`src/rtl/branch_pkg.sv`:
```
// Shared encodings for the branch-resolve slice: funct3 codes and FSM states.
package branch_pkg;

   localparam logic [2:0] F3_BEQ  = 3'b000;
   localparam logic [2:0] F3_BNE  = 3'b001;
   localparam logic [2:0] F3_BLT  = 3'b100;
   localparam logic [2:0] F3_BGE  = 3'b101;
   localparam logic [2:0] F3_BLTU = 3'b110;
   localparam logic [2:0] F3_BGEU = 3'b111;

   localparam logic [1:0] S_IDLE     = 2'd0;
   localparam logic [1:0] S_REDIRECT = 2'd1;
   localparam logic [1:0] S_FLUSH    = 2'd2;

endpackage

```
`src/rtl/branch_cond.sv`:
```
// Combinational branch condition decode: {funct3, eq, lt} -> {taken, illegal}.
module branch_cond
   import branch_pkg::*;
(
   input  logic [2:0] funct3,
   input  logic       eq,
   input  logic       lt,
   output logic       taken,
   output logic       illegal
);

   // funct3[1] only selects signedness in the comparator, so BLT/BLTU and
   // BGE/BGEU share a condition here.
   always_comb begin
      taken   = 1'b0;
      illegal = 1'b0;
      case (funct3)
         F3_BEQ:           taken = eq;
         F3_BNE:           taken = !eq;
         F3_BLT, F3_BLTU:  taken = lt;
         F3_BGE, F3_BGEU:  taken = !lt;
         default:          illegal = 1'b1;
      endcase
   end

endmodule

```
`src/rtl/branch_resolve.sv`:
```
// Branch resolve: consumes comparator results, redirects fetch on taken
// branches, then holds a pipeline flush for FLUSH_CYCLES cycles.
module branch_resolve
   import branch_pkg::*;
#(
   parameter int WIDTH        = 32,
   parameter int FLUSH_CYCLES = 2,
   parameter int CNT_W        = 16
) (
   input  logic             clk,
   input  logic             rst_n,
   input  logic             in_valid,
   output logic             in_ready,
   input  logic [2:0]       in_funct3,
   input  logic [WIDTH-1:0] in_pc,
   input  logic [WIDTH-1:0] in_imm,
   output logic             br_un,
   input  logic             br_eq,
   input  logic             br_lt,
   output logic             redirect_valid,
   input  logic             redirect_ready,
   output logic [WIDTH-1:0] redirect_pc,
   output logic             flush,
   output logic             illegal,
   output logic             misalign,
   output logic [CNT_W-1:0] taken_count
);

   localparam int FC_W = (FLUSH_CYCLES < 1) ? 1 : $clog2(FLUSH_CYCLES + 1);

   logic [1:0]       state;
   logic [FC_W-1:0]  flush_cnt;
   logic             accept;
   logic             c_taken;
   logic             c_illegal;
   logic [WIDTH-1:0] target;

   branch_cond u_cond (
      .funct3  (in_funct3),
      .eq      (br_eq),
      .lt      (br_lt),
      .taken   (c_taken),
      .illegal (c_illegal)
   );

   // Comparator mode and handshake are pure functions of the inputs/state.
   always_comb begin
      br_un    = in_funct3[1];
      in_ready = (state == S_IDLE) & rst_n;
      accept   = in_valid & in_ready;
      target   = in_pc + in_imm;
   end

   // Main FSM; error pulses default low so they last exactly one cycle.
   always_ff @(posedge clk) begin
      if (!rst_n) begin
         state          <= S_IDLE;
         flush_cnt      <= '0;
         redirect_valid <= 1'b0;
         redirect_pc    <= '0;
         flush          <= 1'b0;
         illegal        <= 1'b0;
         misalign       <= 1'b0;
         taken_count    <= '0;
      end else begin
         illegal  <= 1'b0;
         misalign <= 1'b0;
         case (state)
            S_IDLE: begin
               if (accept) begin
                  if (c_illegal) begin
                     illegal <= 1'b1;
                  end else if (c_taken) begin
                     if (target[1:0] != 2'b00) begin
                        misalign <= 1'b1;
                     end else begin
                        redirect_pc    <= target;
                        redirect_valid <= 1'b1;
                        if (taken_count != '1)
                           taken_count <= taken_count + 1'b1;
                        state <= S_REDIRECT;
                     end
                  end
               end
            end
            S_REDIRECT: begin
               if (redirect_ready) begin
                  redirect_valid <= 1'b0;
                  if (FLUSH_CYCLES > 0) begin
                     flush     <= 1'b1;
                     flush_cnt <= FC_W'(FLUSH_CYCLES);
                     state     <= S_FLUSH;
                  end else begin
                     state <= S_IDLE;
                  end
               end
            end
            S_FLUSH: begin
               if (flush_cnt == FC_W'(1)) begin
                  flush <= 1'b0;
                  state <= S_IDLE;
               end
               flush_cnt <= flush_cnt - 1'b1;
            end
            default: state <= S_IDLE;
         endcase
      end
   end

endmodule

```
`config.mk`:
```
export PLATFORM = asap7
export DESIGN_NAME = branch_resolve
export DESIGN_NICKNAME = d
export VERILOG_FILES = /design/src/rtl/branch_pkg.sv /design/src/rtl/branch_cond.sv /design/src/rtl/branch_resolve.sv
export SDC_FILE = /design/constraint.sdc
export NUM_CORES = 1
export LEC_CHECK = 0
export ABC_AREA = 0
export ABC_CLOCK_PERIOD_IN_PS = 430
export BUFFER_PORTS_ARGS = -buffer_cell BUFx2_ASAP7_75t_R
export CORE_MARGIN = 1
export CORE_UTILIZATION = 45
export CORNER = TC
export DETAILED_ROUTE_END_ITERATION = 10
export GPL_ROUTABILITY_DRIVEN = 0
export PLACE_DENSITY = 0.69
export SYNTH_ARGS = -nofsm -noshare
export SYNTH_HDL_FRONTEND = slang
export SYNTH_SLANG_ARGS = --single-unit
```
`constraint.sdc`:
```
# times in ps, capacitances in fF
create_clock -name clk -period 430 [get_ports clk]
set_input_delay 43 -clock clk [delete_from_list [all_inputs] [get_ports clk]]
set_output_delay 43 -clock clk [all_outputs]
set_load 10 [all_outputs]
```
`asap7_excerpts/config.mk`:
```
# From asap7/config.mk (excerpt)
# A value set with ?= is a default, which the design's own settings replace.
export DONT_USE_CELLS          = *x1p*_ASAP7* *xp*_ASAP7*
export DONT_USE_CELLS          += SDF* ICG*
export MIN_ROUTING_LAYER       ?= M2
export MIN_CLK_ROUTING_LAYER   ?= M4
export MAX_ROUTING_LAYER       ?= M7
```
`asap7_excerpts/tech.lef`:
```
# From asap7/lef/asap7_tech_1x_201209.lef (excerpt)
LAYER M1
  TYPE ROUTING ;
  DIRECTION VERTICAL ;
  PITCH 0.036 ;
  WIDTH 0.018 ;
END M1
LAYER M2
  TYPE ROUTING ;
  DIRECTION HORIZONTAL ;
  WIDTH 0.018 ;
  PITCH 0.045 0.036 ;
END M2
LAYER M3
  TYPE ROUTING ;
  DIRECTION VERTICAL ;
  PITCH 0.036 ;
  WIDTH 0.018 ;
END M3
LAYER M4
  TYPE ROUTING ;
  DIRECTION HORIZONTAL ;
  PITCH 0.048 ;
  WIDTH 0.024 ;
END M4
LAYER M5
  TYPE ROUTING ;
  DIRECTION VERTICAL ;
  PITCH 0.048 ;
  WIDTH 0.024 ;
END M5
LAYER M6
  TYPE ROUTING ;
  DIRECTION HORIZONTAL ;
  PITCH 0.064 ;
  WIDTH 0.032 ;
END M6
LAYER M7
  TYPE ROUTING ;
  DIRECTION VERTICAL ;
  PITCH 0.064 ;
  WIDTH 0.032 ;
  TYPE ROUTING ;
  DIRECTION VERTICAL ;
END M7
# From asap7/lef/asap7sc7p5t_28_R_1x_220121a.lef (excerpt)
SITE asap7sc7p5t
  CLASS CORE ;
  SIZE 0.054 BY 0.270 ;
END asap7sc7p5t
```
`asap7_excerpts/setRC.tcl`:
```
# From asap7/setRC.tcl (excerpt)
# Resistance in kohm and capacitance in fF, per um of wire. Final timing uses extracted values instead.
set_layer_rc -layer M2 -resistance 4.62311E-02 -capacitance 1.84542E-01
set_layer_rc -layer M3 -resistance 3.63251E-02 -capacitance 1.53955E-01
set_layer_rc -layer M4 -resistance 2.03083E-02 -capacitance 1.89434E-01
set_layer_rc -layer M5 -resistance 1.93005E-02 -capacitance 1.71593E-01
set_layer_rc -layer M6 -resistance 1.18619E-02 -capacitance 1.76146E-01
set_layer_rc -layer M7 -resistance 1.25311E-02 -capacitance 1.47030E-01
set_wire_rc -signal -resistance 3.23151E-02 -capacitance 1.73323E-01
set_wire_rc -clock -resistance 5.13971E-02 -capacitance 1.44549E-01
```
`asap7_excerpts/cells.lib`:
```
/* Parts of the Liberty data used for synthesis and timing (excerpt, values as in the source). It
   holds, for a selection of cell families, the type with the most instances after synthesis of run
   1. Some cells of the worst setup path after layout of run 1 are included. Some of that path's
   arcs have their delay table, in full. Units and nominal conditions, the same in each file, are
   given once. Other cells, attributes and tables are omitted. */
/* asap7/lib/NLDM/asap7sc7p5t_AO_RVT_TT_nldm_211120.lib.gz */
library (asap7sc7p5t_AO_RVT_TT_nldm_211120) {
  delay_model : table_lookup;
  capacitive_load_unit (1,ff);
  leakage_power_unit : "1pW";
  time_unit : "1ps";
  voltage_unit : "1V";
  nom_temperature : 25;
  nom_voltage : 0.7;
  operating_conditions (PVT_0P7V_25C) {
    process : 1;
    temperature : 25;
    voltage : 0.7;
  }
  cell (AO21x1_ASAP7_75t_R) {
    area : 0.08748;
    leakage_power () {
      value : 121.333;
    }
    pin (Y) {
      direction : output;
      function : "(A1 * A2) + (B)";
    }
    pin (A1) {
      direction : input;
      capacitance : 0.556025;
    }
    pin (A2) {
      direction : input;
      capacitance : 0.57002;
    }
    pin (B) {
      direction : input;
      capacitance : 0.570737;
    }
  }
}
/* asap7/lib/NLDM/asap7sc7p5t_INVBUF_RVT_TT_nldm_220122.lib.gz */
library (asap7sc7p5t_INVBUF_RVT_TT_nldm_211120) {
  lu_table_template (delay_template_7x7_x1) {
    variable_1 : input_net_transition;
    variable_2 : total_output_net_capacitance;
  }
  cell (BUFx3_ASAP7_75t_R) {
    area : 0.08748;
    pin (Y) {
      direction : output;
      function : "A";
      timing () {
        related_pin : "A";
        timing_sense : positive_unate;
        timing_type : combinational;
        cell_fall (delay_template_7x7_x1) {
          index_1 ("5, 10, 20, 40, 80, 160, 320");
          index_2 ("1.44, 2.88, 5.76, 11.52, 23.04, 46.08, 92.16");
          values ( \
            "16.6395, 18.8667, 22.6254, 29.2754, 41.9648, 67.0208, 116.975", \
            "18.3329, 20.5664, 24.3236, 30.9962, 43.6936, 68.7655, 118.733", \
            "22.0225, 24.2364, 27.9728, 34.4761, 47.1618, 72.2073, 122.171", \
            "28.2286, 30.5576, 34.4179, 41.1153, 53.6814, 78.6843, 128.637", \
            "36.802, 39.3076, 43.3931, 50.3196, 63.009, 88.0221, 137.98", \
            "48.5232, 51.374, 55.7983, 62.9923, 75.8811, 100.929, 150.946", \
            "64.3952, 67.6884, 72.6856, 80.5673, 93.6845, 118.575, 168.232" \
          );
        }
      }
    }
    pin (A) {
      direction : input;
      capacitance : 0.62959;
    }
  }
  cell (INVx1_ASAP7_75t_R) {
    area : 0.04374;
    leakage_power () {
      value : 51.1588;
    }
    pin (Y) {
      direction : output;
      function : "!A";
    }
    pin (A) {
      direction : input;
      capacitance : 0.619928;
    }
  }
}
/* asap7/lib/NLDM/asap7sc7p5t_SEQ_RVT_TT_nldm_220123.lib */
library (asap7sc7p5t_SEQ_RVT_TT_nldm_220123) {
  cell (DFFHQNx1_ASAP7_75t_R) {
    area : 0.2916;
    leakage_power () {
      value : 229.737;
    }
    pin (QN) {
      direction : output;
      function : "IQN";
    }
    pin (CLK) {
      direction : input;
      capacitance : 0.474736;
    }
    pin (D) {
      direction : input;
      capacitance : 0.558822;
    }
    ff (IQN,IQNN) {
      clocked_on : "CLK";
      next_state : "!D";
    }
  }
}
/* asap7/lib/NLDM/asap7sc7p5t_SIMPLE_RVT_TT_nldm_211120.lib.gz */
library (asap7sc7p5t_SIMPLE_RVT_TT_nldm_211120) {
  lu_table_template (delay_template_7x7_x1) {
    variable_1 : input_net_transition;
    variable_2 : total_output_net_capacitance;
  }
  cell (AND2x2_ASAP7_75t_R) {
    area : 0.08748;
    leakage_power () {
      value : 149.786;
    }
    pin (Y) {
      direction : output;
      function : "(A * B)";
    }
    pin (A) {
      direction : input;
      capacitance : 0.483326;
    }
    pin (B) {
      direction : input;
      capacitance : 0.526322;
    }
  }
  cell (AND3x1_ASAP7_75t_R) {
    area : 0.08748;
    pin (Y) {
      direction : output;
      function : "(A * B * C)";
      timing () {
        related_pin : "A";
        timing_sense : positive_unate;
        timing_type : combinational;
        cell_rise (delay_template_7x7_x1) {
          index_1 ("5, 10, 20, 40, 80, 160, 320");
          index_2 ("0.72, 1.44, 2.88, 5.76, 11.52, 23.04, 46.08");
          values ( \
            "21.9032, 25.6856, 32.1542, 43.9193, 66.7778, 112.209, 202.934", \
            "23.199, 27.0287, 33.423, 45.264, 68.1175, 113.545, 204.27", \
            "26.0651, 29.7847, 36.242, 48.0587, 70.9473, 116.391, 207.117", \
            "30.938, 34.7693, 41.3084, 53.1461, 75.9972, 121.454, 212.187", \
            "37.527, 41.366, 47.9587, 60.032, 83.1851, 128.678, 219.423", \
            "46.8281, 50.8046, 57.4809, 69.4922, 92.6312, 138.593, 229.408", \
            "59.5596, 63.9331, 70.9588, 83.0421, 106.127, 151.84, 243.007" \
          );
        }
      }
    }
    pin (A) {
      direction : input;
      capacitance : 0.589755;
    }
    pin (B) {
      direction : input;
      capacitance : 0.553015;
    }
    pin (C) {
      direction : input;
      capacitance : 0.55229;
    }
  }
  cell (XOR2x2_ASAP7_75t_R) {
    area : 0.16038;
    leakage_power () {
      value : 239.295;
    }
    pin (Y) {
      direction : output;
      function : "(A * !B) + (!A * B)";
    }
    pin (A) {
      direction : input;
      capacitance : 0.920837;
    }
    pin (B) {
      direction : input;
      capacitance : 0.972031;
    }
  }
}
```
Cells and area after synthesis of run 1, for the excerpt's cell types
Instances and area: AND2x2 (number 73, total area 6.386 µm²); INVx1 (number 64, total area 2.799 µm²); DFFHQNx1 (number 56, total area 16.330 µm²); AND3x1 (number 43, total area 3.762 µm²); XOR2x2 (number 39, total area 6.255 µm²); AO21x1 (number 38, total area 3.324 µm²); BUFx3 (number 1, total area 0.087 µm²); types not in the excerpt (33) (number 276, total area 32.280 µm²); all cells (number 590, total area 71.223 µm²).

Worst setup path after layout of run 1, arc by arc
Extracted parasitics: loads include the wires, and delays are computed at the effective capacitance, not at the whole load.

Path type: flip-flop to flip-flop. Launch clock arrival: 58.2 ps.

Arcs: DFFHQNx1 (arc CLK to QN, edges rise to rise, input wire delay 0.0 ps, input slew 29.1 ps, fanout 7, output load 6.42 fF, cell delay 83.0 ps, arrival at the output 141.2 ps); AND3x1 (arc A to Y, edges rise to rise, input wire delay 0.4 ps, input slew 68.1 ps, fanout 3, output load 3.40 fF, cell delay 48.0 ps, arrival at the output 189.6 ps); NAND2x2 (arc B to Y, edges rise to fall, input wire delay 0.3 ps, input slew 37.3 ps, fanout 2, output load 1.96 fF, cell delay 14.0 ps, arrival at the output 203.9 ps); OR3x2 (arc B to Y, edges fall to fall, input wire delay 0.1 ps, input slew 16.2 ps, fanout 7, output load 5.53 fF, cell delay 46.3 ps, arrival at the output 250.3 ps); BUFx3 (arc A to Y, edges fall to fall, input wire delay 1.4 ps, input slew 30.5 ps, fanout 16, output load 11.13 fF, cell delay 36.8 ps, arrival at the output 288.5 ps); OR3x1 (arc B to Y, edges fall to fall, input wire delay 1.5 ps, input slew 31.8 ps, fanout 1, output load 0.88 fF, cell delay 34.4 ps, arrival at the output 324.4 ps); AO221x1 (arc C to Y, edges fall to fall, input wire delay 0.1 ps, input slew 13.4 ps, fanout 1, output load 0.96 fF, cell delay 32.6 ps, arrival at the output 357.1 ps); AOI211x1 (arc B to Y, edges fall to rise, input wire delay 0.1 ps, input slew 13.7 ps, fanout 1, output load 1.00 fF, cell delay 16.8 ps, arrival at the output 373.9 ps); AO211x2 (arc B to Y, edges rise to rise, input wire delay 0.1 ps, input slew 24.4 ps, fanout 1, output load 0.62 fF, cell delay 27.2 ps, arrival at the output 401.2 ps).

Data arrival time: 401.3 ps. Required time: 478.4 ps. Setup slack: 77.2 ps.

==> results of run 1 <==
==> worst register-to-register path, stage by stage, from the launching register on <==
cell and delay, ps:
DFFHQNx1 83, AND3x1 48, NAND2x2 14, OR3x2 46
BUFx3 38, OR3x1 36, AO221x1 33, AOI211x1 17
AO211x2 27
==> routing by layer <==
| layer | vias up | track usage | share of wire |
|---|---|---|---|
| M1 | 2303 | - | - |
| M3 | 322 | 0.174 | 0.47 |
| M2 | 2985 | 0.194 | 0.39 |
| M5 | 0 | 0.0290 | 0.057 |
| M6 | 0 | 0 | 0 |
| M7 | - | 0 | 0 |
| M4 | 83 | 0.0236 | 0.083 |
==> cell type report <==
class / count / area, sq um
Clock buffer: 8 / 1.14
Timing Repair Buffer: 132 / 9.75
Multi-Input combinational cell: 450 / 50.5
Sequential cell: 56 / 16.3
Tap cell: 92 / 2.68
Inverter: 64 / 2.80
Fill cell: 869 / 72.4
==> path summary, 6_finish.rpt <==
path	from	endpoint	slack, ps	depth (start not counted)
setup reg to reg	state[0]	redirect_pc[26]	77	8
hold / removal	in_funct3[2]	illegal	6	3
hold reg to reg	redirect_pc[0]	redirect_pc[0]	60	2
setup / recovery	state[0]	redirect_pc[26]	77	8
==> kinds of logic after synthesis <==
family | count (synthesis)
buffers and inverters | 84
and+or+nand+nor | 224
DFF | 56
AOI/OAI and AO/OA | 142
xor gates and xnor gates | 55
adders and majority gates | 29
==> report_power, final <==
part	internal, mW	total, mW	switching [mW]
registers	0.157	0.158	0.00125
clock network	0.0508	0.0998	0.0489
logic	0.0739	0.152	0.0783
==> per-stage QoR <==
step / cells / power, mW
final: 802 / 0.410
after CTS: 802 / 0.411
after global routing: 802 / 0.422
after floorplan: 590 / 0.285
after global placement: 793 / 0.316
after detailed placement: 793 / 0.317
==> registers in the layout, summed over array words and instances, names as in the netlist <==
register / flops
redirect_pc: 32
misalign: 1
redirect_valid: 1
taken_count: 16
illegal: 1
state: 2
flush: 1
flush_cnt: 2
==> layout by cell type (no fill, tap or decap), drive strengths merged, types with 9 or more instances in the layout <==
master / instances
OA211: 27
OA21: 25
AO21: 38
AND2: 73
AO221: 12
NOR2: 9
MAJ: 28
AOI21: 9
XNOR2: 16
OR3: 18
NAND2: 29
BUF: 140
OR4: 11
DFFHQN: 56
AND3: 43
XOR2: 39
OR2: 15
AND4: 9
INV: 64
==> impl_results.md, run 1 <==
* Critical path arrival at approximately 400 ps
* Avg Inst Size Synth at 0.121 sq um
* Worst rel slew slack at 0.587
* Top-count cell post-synth: AND2x2
* Status: finished clean
* Area contributors post-synth: DFFHQNx1 23%, AND2x2 9.0%, XOR2x2 8.8%
* M4 routed WL at about 130 um
* Syn Inst Count at between 500 and 600
* Die area at about 210 sq um
* GRT overflow at 0
* CTS resizes at 0
* Max stage delay on crit path at approximately 83 ps
* Synth cell count leaders: 73 x AND2x2, 64 x INVx1, 56 x DFFHQNx1, 43 x AND3x1, 39 x XOR2x2
* Area growth from synthesis to layout at 16.8%
* DRT Pass-1 Iters at 5
* RSZ-0062 raised after global routing: false
* Largest family of logic cells by synthesized area: simple AND/OR/NAND/NOR gates
* Endpoint type of the worst setup path: flop
* Largest net degree at the start of global routing at 59
* CP max stage cell: DFFHQNx1
* Clock Latency Late Sink at 59 ps
* Die X at between 10 and 15 um
* Syn. warnings at 1
* Leakage at about 75 nW
* Xor/xnor share of the synthesized area at 0.124
* Clock-pin slew on the worst setup and hold paths at between 20 and 30 ps
* Vias per cell at ~7.1
* Via Count at about 5700
* Async S/R FF share, synth at 0
* Fin crit share at 0.821
* Initial core utilization at 0.458
* Clk sink count at 56
* TNS Setup at 0 ps
* Number of port buffers at around 130
* Post-route cell area at roughly 83 sq um
* Final worst slack at between 70 and 80 ps
* Final Slew Violations at 0
* CP Cell Sequence: AND3x1 -> NAND2x2 -> OR3x2 -> BUFx3 -> OR3x1 -> AO221x1 -> AOI211x1 -> AO211x2
* Max_cap viols at 0
* Max FO, Critical Path at 16
* Worst min path class: input pin to flop
* FMAX at about 2.8 GHz
* Worst setup SP type: flop
* Placed inst area at about 82 sq um
* Max Root-Sink Buffers at 2
* Syn nets at ~660
* Yosys top cell area share at 0.229
* GR Util All Layers at 0.0866
* Nets at just under 800
* Crit path max-delay family: simple AND/OR/NAND/NOR gates
* First-pass GRT wire length at ~2500 um
* I/O pins at 127
* Final setup vio count at 0
* FF+latch count, synth at 56
* Worst VDD drop at between 1500 and 2000 uV
* Critical path buffers and inverters at 1
* CTS H-tree depth at 2
* Routed Antenna Nets at 0
* Synth cell types at 40
* CTS tree: done
* Fin util at 0.535
* Hold Buf Count CTS at 1
* DRT Wirelength at about 1500 um
* CP Class: flop to flop
* DRC violations left at 0
* Synthesized area at about 71 sq um
* Seq/Total Area, Yosys at 0.229
* DRT iter0 DRCs at 114
* Die Y at roughly 15 um
* Worst clock skew at approximately 3.3 ps
* Top FF cell, synth: DFFHQNx1
* Wl on M2 at 590 um
* CTS Buf Count at 5
* Pre-CTS setup slack at about 48 ps
* Compound-Gate Fraction of Synth Area at 0.235
* Detailed Place HPWL at 1290 um
* Cell area power density at around 4900 nW/um^2
* Critical path data required time at 478 ps
* Clock Root Buffer: BUFx4
* Ant. Diodes at 0
* Adder-cell share of the synthesized area at 0.0545
* Setup repair bufs after CTS at 0
* Per-cell routed wire length at 1.91 um
* Hold Fails Final Rpt at 0
* Share of cells above drive strength 1 at 0.525
* Simple-Gate Fraction of Synth Area at 0.295
* Core area at ~160 sq um
* Hold Slack at ~6.4 ps
* Final min period at roughly 350 ps
* Area leader, netlist: DFFHQNx1
* Worst-margin pin slew at 132 ps
* Vias in the first global route at between 5000 and 6000
* Rows at 46
* M3 wire len at between 700 and 800 um
(Power assumes the default switching activity.)
==> run 2, diff against run 1 <==
- ABC_CLOCK_PERIOD_IN_PS: 430 -> 334
- clock period: 430 -> 334 ps (I/O delays scaled with it)
==> run 2 against run 1 <==
  * Register-to-register slack lost 58 ps
  * Count of clock-buffer cells in the layout fell by 1
  * Die area stayed put
  * Sequential cell count stayed put
  * Cell area is 2.5% higher
  * Critical path depth fell by 1
  * Setup slack worse by 58 ps
  * Largest cell class unchanged
==> impl_results.md, run 2 (synthesis gave the netlist of run 1 again) <==
* Number of port buffers at 126
* Core area at 156 sq um
* Die area at 213 sq um
* Worst clock skew at between 4 and 5 ps
* Critical path data required time at ~380 ps
* Critical path arrival at roughly 360 ps
* Max FO, Critical Path at 5
* CTS H-tree depth at 2
* Vias per cell at 7.07
* GR Util All Layers at 0.0883
* Pre-CTS setup slack at -22.2 ps
* Area growth from synthesis to layout at 19.8%
* Hold Buf Count CTS at 2
* CTS resizes at 0
* Final setup vio count at 0
* Max Root-Sink Buffers at 2
* Worst VDD drop at roughly 2000 uV
* Clk sink count at 56
* Endpoint type of the worst setup path: flop
* CP max stage cell: DFFHQNx1
* CP Class: flop to flop
* Worst-margin pin slew at ~130 ps
* Worst min path class: input pin to flop
* Status: finished clean
* Routed Antenna Nets at 0
* CTS tree: done
* Most frequent cells in the layout: 128 x BUFx2, 73 x AND2x2, 64 x INVx1, 56 x DFFHQNx1, 43 x AND3x1
* Clock Root Buffer: BUFx4
* Hold Fails Final Rpt at 0
* Most common cell after layout, fill and taps aside: BUFx2
* Die Y at 14.6 um
* Cell area power density at roughly 6400 nW/um^2
* Final worst slack at around 19 ps
* I/O pins at 127
* Largest net degree at the start of global routing at 59
* GRT overflow at 0
* DRT iter0 DRCs at approximately 150
* Share of cells above drive strength 1 at 0.540
* Initial core utilization at 0.458
* Rows at 46
* Clock Latency Late Sink at just over 60 ps
* Final Slew Violations at 0
* Fin crit share at 0.943
* Leakage at 79.6 nW
* Per-cell routed wire length at 1.92 um
* Max stage delay on crit path at slightly above 70 ps
* First-pass GRT wire length at 2500 um
* Top Registers: redirect_pc x32, taken_count x16
* Ant. Diodes at 0
* FMAX at 3.18 GHz
* CTS Buf Count at 5
* DRT Pass-1 Iters at 4
* Fin util at 0.548
* Die X at approximately 15 um
* Final min period at roughly 310 ps
* DRT Wirelength at 1580 um
* CP Cell Sequence: AND3x1 -> NAND2x2 -> OR3x2 -> OR3x1 -> OR4x1 -> OA21x2 -> NOR3x2
* Top reg by flops: redirect_pc
* Largest register FFs at 32
* Nets at about 800
* Max_cap viols at 0
* DRC violations left at 0
* Clock-pin slew on the worst setup and hold paths at ~30 ps
* RSZ-0062 raised after global routing: false
* Detailed Place HPWL at about 1300 um
* Worst rel slew slack at 0.584
* Vias in the first global route at between 5000 and 6000
* Setup repair bufs after CTS at 0
* Via Count at 5822
* Worst setup SP type: flop
-- run 2: cell types whose count changed in the layout (fill, tap and decap cells not counted) --
cell    change
BUFx10      +1
BUFx6f      +2
BUFx4f      -1
INVx3       +1
BUFx3      +19
-- run 2: cell type report --
| class | instances | area [sq um] |
|---|---|---|
| flip-flops and latches | 56 | 16.3 |
| clock inverters | 1 | 0.0729 |
| well taps | 92 | 2.68 |
| inverters | 64 | 2.80 |
| fillers | 818 | 70.3 |
| clock buffers | 7 | 1.15 |
| multi-input cells | 450 | 50.5 |
| repair buffers | 154 | 11.8 |
-- run 2: metal layers --
metal	up-vias	GRT usage	wire (um)
M5	0	0.0226	72
M4	77	0.0222	119
M6	0	0	0
M7	-	0	0
M3	294	0.188	790
M1	2347	-	-
M2	3104	0.193	599
-- run 2: final timing paths --
check	startpoint	to	slack (ps)	depth (start not counted)
worst max-delay path	state[1]	taken_count[12]	19	7
worst min register to register	redirect_pc[0]	redirect_pc[0]	60	2
worst min-delay path	in_valid	misalign	10	3
worst max register to register	state[1]	taken_count[12]	19	7
-- run 2: stage by stage --
step                TNS (ps)  total power [mW]  hold WS [ps]  cell area, sq um  instances
floorplan                  0             0.366          36.0              71.2        590
global placement        -114             0.411          57.8              83.9        814
detailed placement      -344             0.413          59.1              83.9        814
CTS                        0             0.542          10.6              85.3        824
global route               0             0.556          8.38              85.3        824
finish                     0             0.542          10.4              85.3        824
-- run 2: critical path, delay by kind of cell, from the launching register on --
family	cells	cell delay, ps
flip-flops	1	71
AND/OR/NAND/NOR	6	201
AO/OA/AOI/OAI	1	31
-- run 2: power breakdown --
group | internal, mW | switching (mW)
registers | 0.202 | 0.00145
logic | 0.0988 | 0.102
clock network | 0.0709 | 0.0671
total | 0.371 | 0.171
==> run 3, diff against run 2 <==
--- a/config.mk
+++ b/config.mk
@@ -13,6 +13,6 @@
 export CORNER = TC
 export DETAILED_ROUTE_END_ITERATION = 10
-export GPL_ROUTABILITY_DRIVEN = 0
 export PLACE_DENSITY = 0.69
+export RECOVER_POWER = 100
 export SYNTH_ARGS = -nofsm -noshare
 export SYNTH_HDL_FRONTEND = slang
==> constraint.sdc (replaced) <==
# times in ps, capacitances in fF
create_clock -name clk -period 334 [get_ports clk]
set_input_delay 50.1 -clock clk [delete_from_list [all_inputs] [get_ports clk]]
set_output_delay 50.1 -clock clk [all_outputs]
set_load 10 [all_outputs]
==> run 3 against run 2 <==
  * Total power fell by 3.5%
  * Clock power fell by 17%
  * Non-clock buffer count rose by 15
  * Via count rose by 1.5%
  * Sequential cell count did not move
  * Clock skew fell by 0.34 ps
  * Sequential share of layout area fell by 0.19 points
  * Die area did not move
  * Critical path depth rose by 1
  * Cell count rose by 1.8%
  * First-iteration DRC count rose by 13%
  * Register-to-register slack got worse by 4 ps
  * Critical path type unchanged
  * Largest power group is now combinational cells
==> impl_results.md, run 3 (synthesis gave the netlist of run 1 again) <==
* Max_cap viols at 0
* CP Class: flop to flop
* Detailed Place HPWL at roughly 1300 um
* Max FO, Critical Path at 12
* Placed inst area at around 85 sq um
* Hold Fails Final Rpt at 0
* DRT Wirelength at around 1600 um
* RePlAce Congestion at approximately 0.57
* Number of port buffers at approximately 130
* Inst Count DP at 831
* Clock Latency Late Sink at roughly 60 ps
* I/O pins at approximately 130
* Vias per cell at ~7.0
* Via Count at roughly 5900
* DRC violations left at 0
* Clock-pin slew on the worst setup and hold paths at slightly below 30 ps
* Die area at between 200 and 250 sq um
* M4 routed WL at about 130 um
* Top reg by flops: redirect_pc
* M3 wire len at 794 um
* Status: finished clean
* Share of cells above drive strength 1 at 0.549
* Critical path arrival at 368 ps
* Per-cell routed wire length at around 1.9 um
* Wl on M2 at a little under 600 um
* Final Slew Violations at 0
* FMAX at roughly 3.1 GHz
* R2R depth at 8
* Largest net degree at the start of global routing at about 60
* Cell area power density at 6080 nW/um^2
* Worst-margin pin slew at around 140 ps
* Max Root-Sink Buffers at 2
* Endpoint type of the worst setup path: flop
* Tot Pwr at around 520 uW
* CTS Buf Count at 5
* Worst rel slew slack at 0.550
* First-pass GRT wire length at ~2600 um
* Die X at ~15 um
* GR Util All Layers at 0.0909
* CTS tree: done
* DRT Pass-1 Iters at 6
* Worst setup SP type: flop
* Area growth from synthesis to layout at 21.0%
* Rows at 46
* Final std cells w/o fill at 839
* Vias in the first global route at approximately 5700
* RSZ-0062 raised after global routing: false
* Post-route cell area at around 86 sq um
* Core area at about 160 sq um
* Final setup vio count at 0
* Setup repair bufs after CTS at 0
* Clock Root Buffer: BUFx4
* CTS resizes at 0
* Initial core utilization at 0.458
* Fin crit share at 0.954
* Worst min path class: input pin to flop
* Largest register FFs at 32
* Leakage at between 80 and 90 nW
* Top Registers: redirect_pc x32, taken_count x16
* CTS H-tree depth at 2
* TNS Setup at 0 ps
* Ant. Diodes at 0
* Nets at approximately 800
* Hold Buf Count CTS at 0
* GRT overflow at 0
* Worst clock skew at around 4 ps
* Clk sink count at between 50 and 60
* DRT iter0 DRCs at between 150 and 200
* Critical path data required time at ~380 ps
* Hold Path Stages at 2
* Die Y at 14.6 um
* Most common cell after layout, fill and taps aside: BUFx2
* Most frequent cells in the layout: 140 x BUFx2, 72 x AND2x2, 64 x INVx1, 56 x DFFHQNx1, 43 x AND3x1
* Routed Antenna Nets at 0
* Final min period at 318 ps
* Worst VDD drop at about 2600 uV
-- run 3: cell count changes in the layout (fill, tap and decap cells not counted) --
cell / change
AND2x2: -1
AND2x4: +1
BUFx2: +12
BUFx24: -1
BUFx3: +4
BUFx4f: +1
BUFx6f: -1
INVx3: -1
INVx6: +1
-- run 3: final cells by class --
| type | count | area (sq um) |
|---|---|---|
| Inverter | 64 | 2.80 |
| Timing Repair Buffer | 169 | 12.9 |
| Sequential cell | 56 | 16.3 |
| Multi-Input combinational cell | 450 | 50.5 |
| Fill cell | 857 | 69.4 |
| Clock buffer | 7 | 0.831 |
| Clock inverter | 1 | 0.117 |
| Tap cell | 92 | 2.68 |
-- run 3: worst paths after layout --
path	start	to	slack, ps
setup / recovery	state[1]	redirect_pc[5]	16
hold / removal	in_funct3[1]	illegal	6
hold reg to reg	redirect_pc[0]	redirect_pc[0]	60
setup reg to reg	state[1]	redirect_pc[5]	16
-- run 3: worst max-delay path: stages (launching register included) --
cell and delay (ps):
DFFHQNx1 70, AND3x1 44, NAND2x2 14, OR3x2 41
BUFx3 26, BUFx2 25, BUFx2 38, NAND2x1 17
OA211x2 28
-- run 3: report_power, final --
group	switching (mW)	total (mW)	internal, mW
sequential	0.00146	0.203	0.202
clock	0.0662	0.114	0.0476
combinational	0.103	0.206	0.103
total	0.171	0.523	0.352
-- run 3: layer usage --
metal  up-vias  global-route usage  share of wire
M5           0              0.0249          0.044
M1        2378                   -              -
M7           -                   0              0
M2        3140               0.199           0.37
M4          77              0.0226          0.082
M3         313               0.192           0.50
M6           0                   0              0
-- run 3: per-stage QoR --
stage | util | setup WS (ps) | hold slack, ps
finish | 0.554 | 15.5 | 6.11
CTS | 0.555 | 16.5 | 5.27
global placement | 0.549 | -21.3 | 60.2
detailed placement | 0.549 | -24.3 | 59.9
floorplan | - | -8.41 | 52.7
global route | 0.554 | 4.36 | 4.32
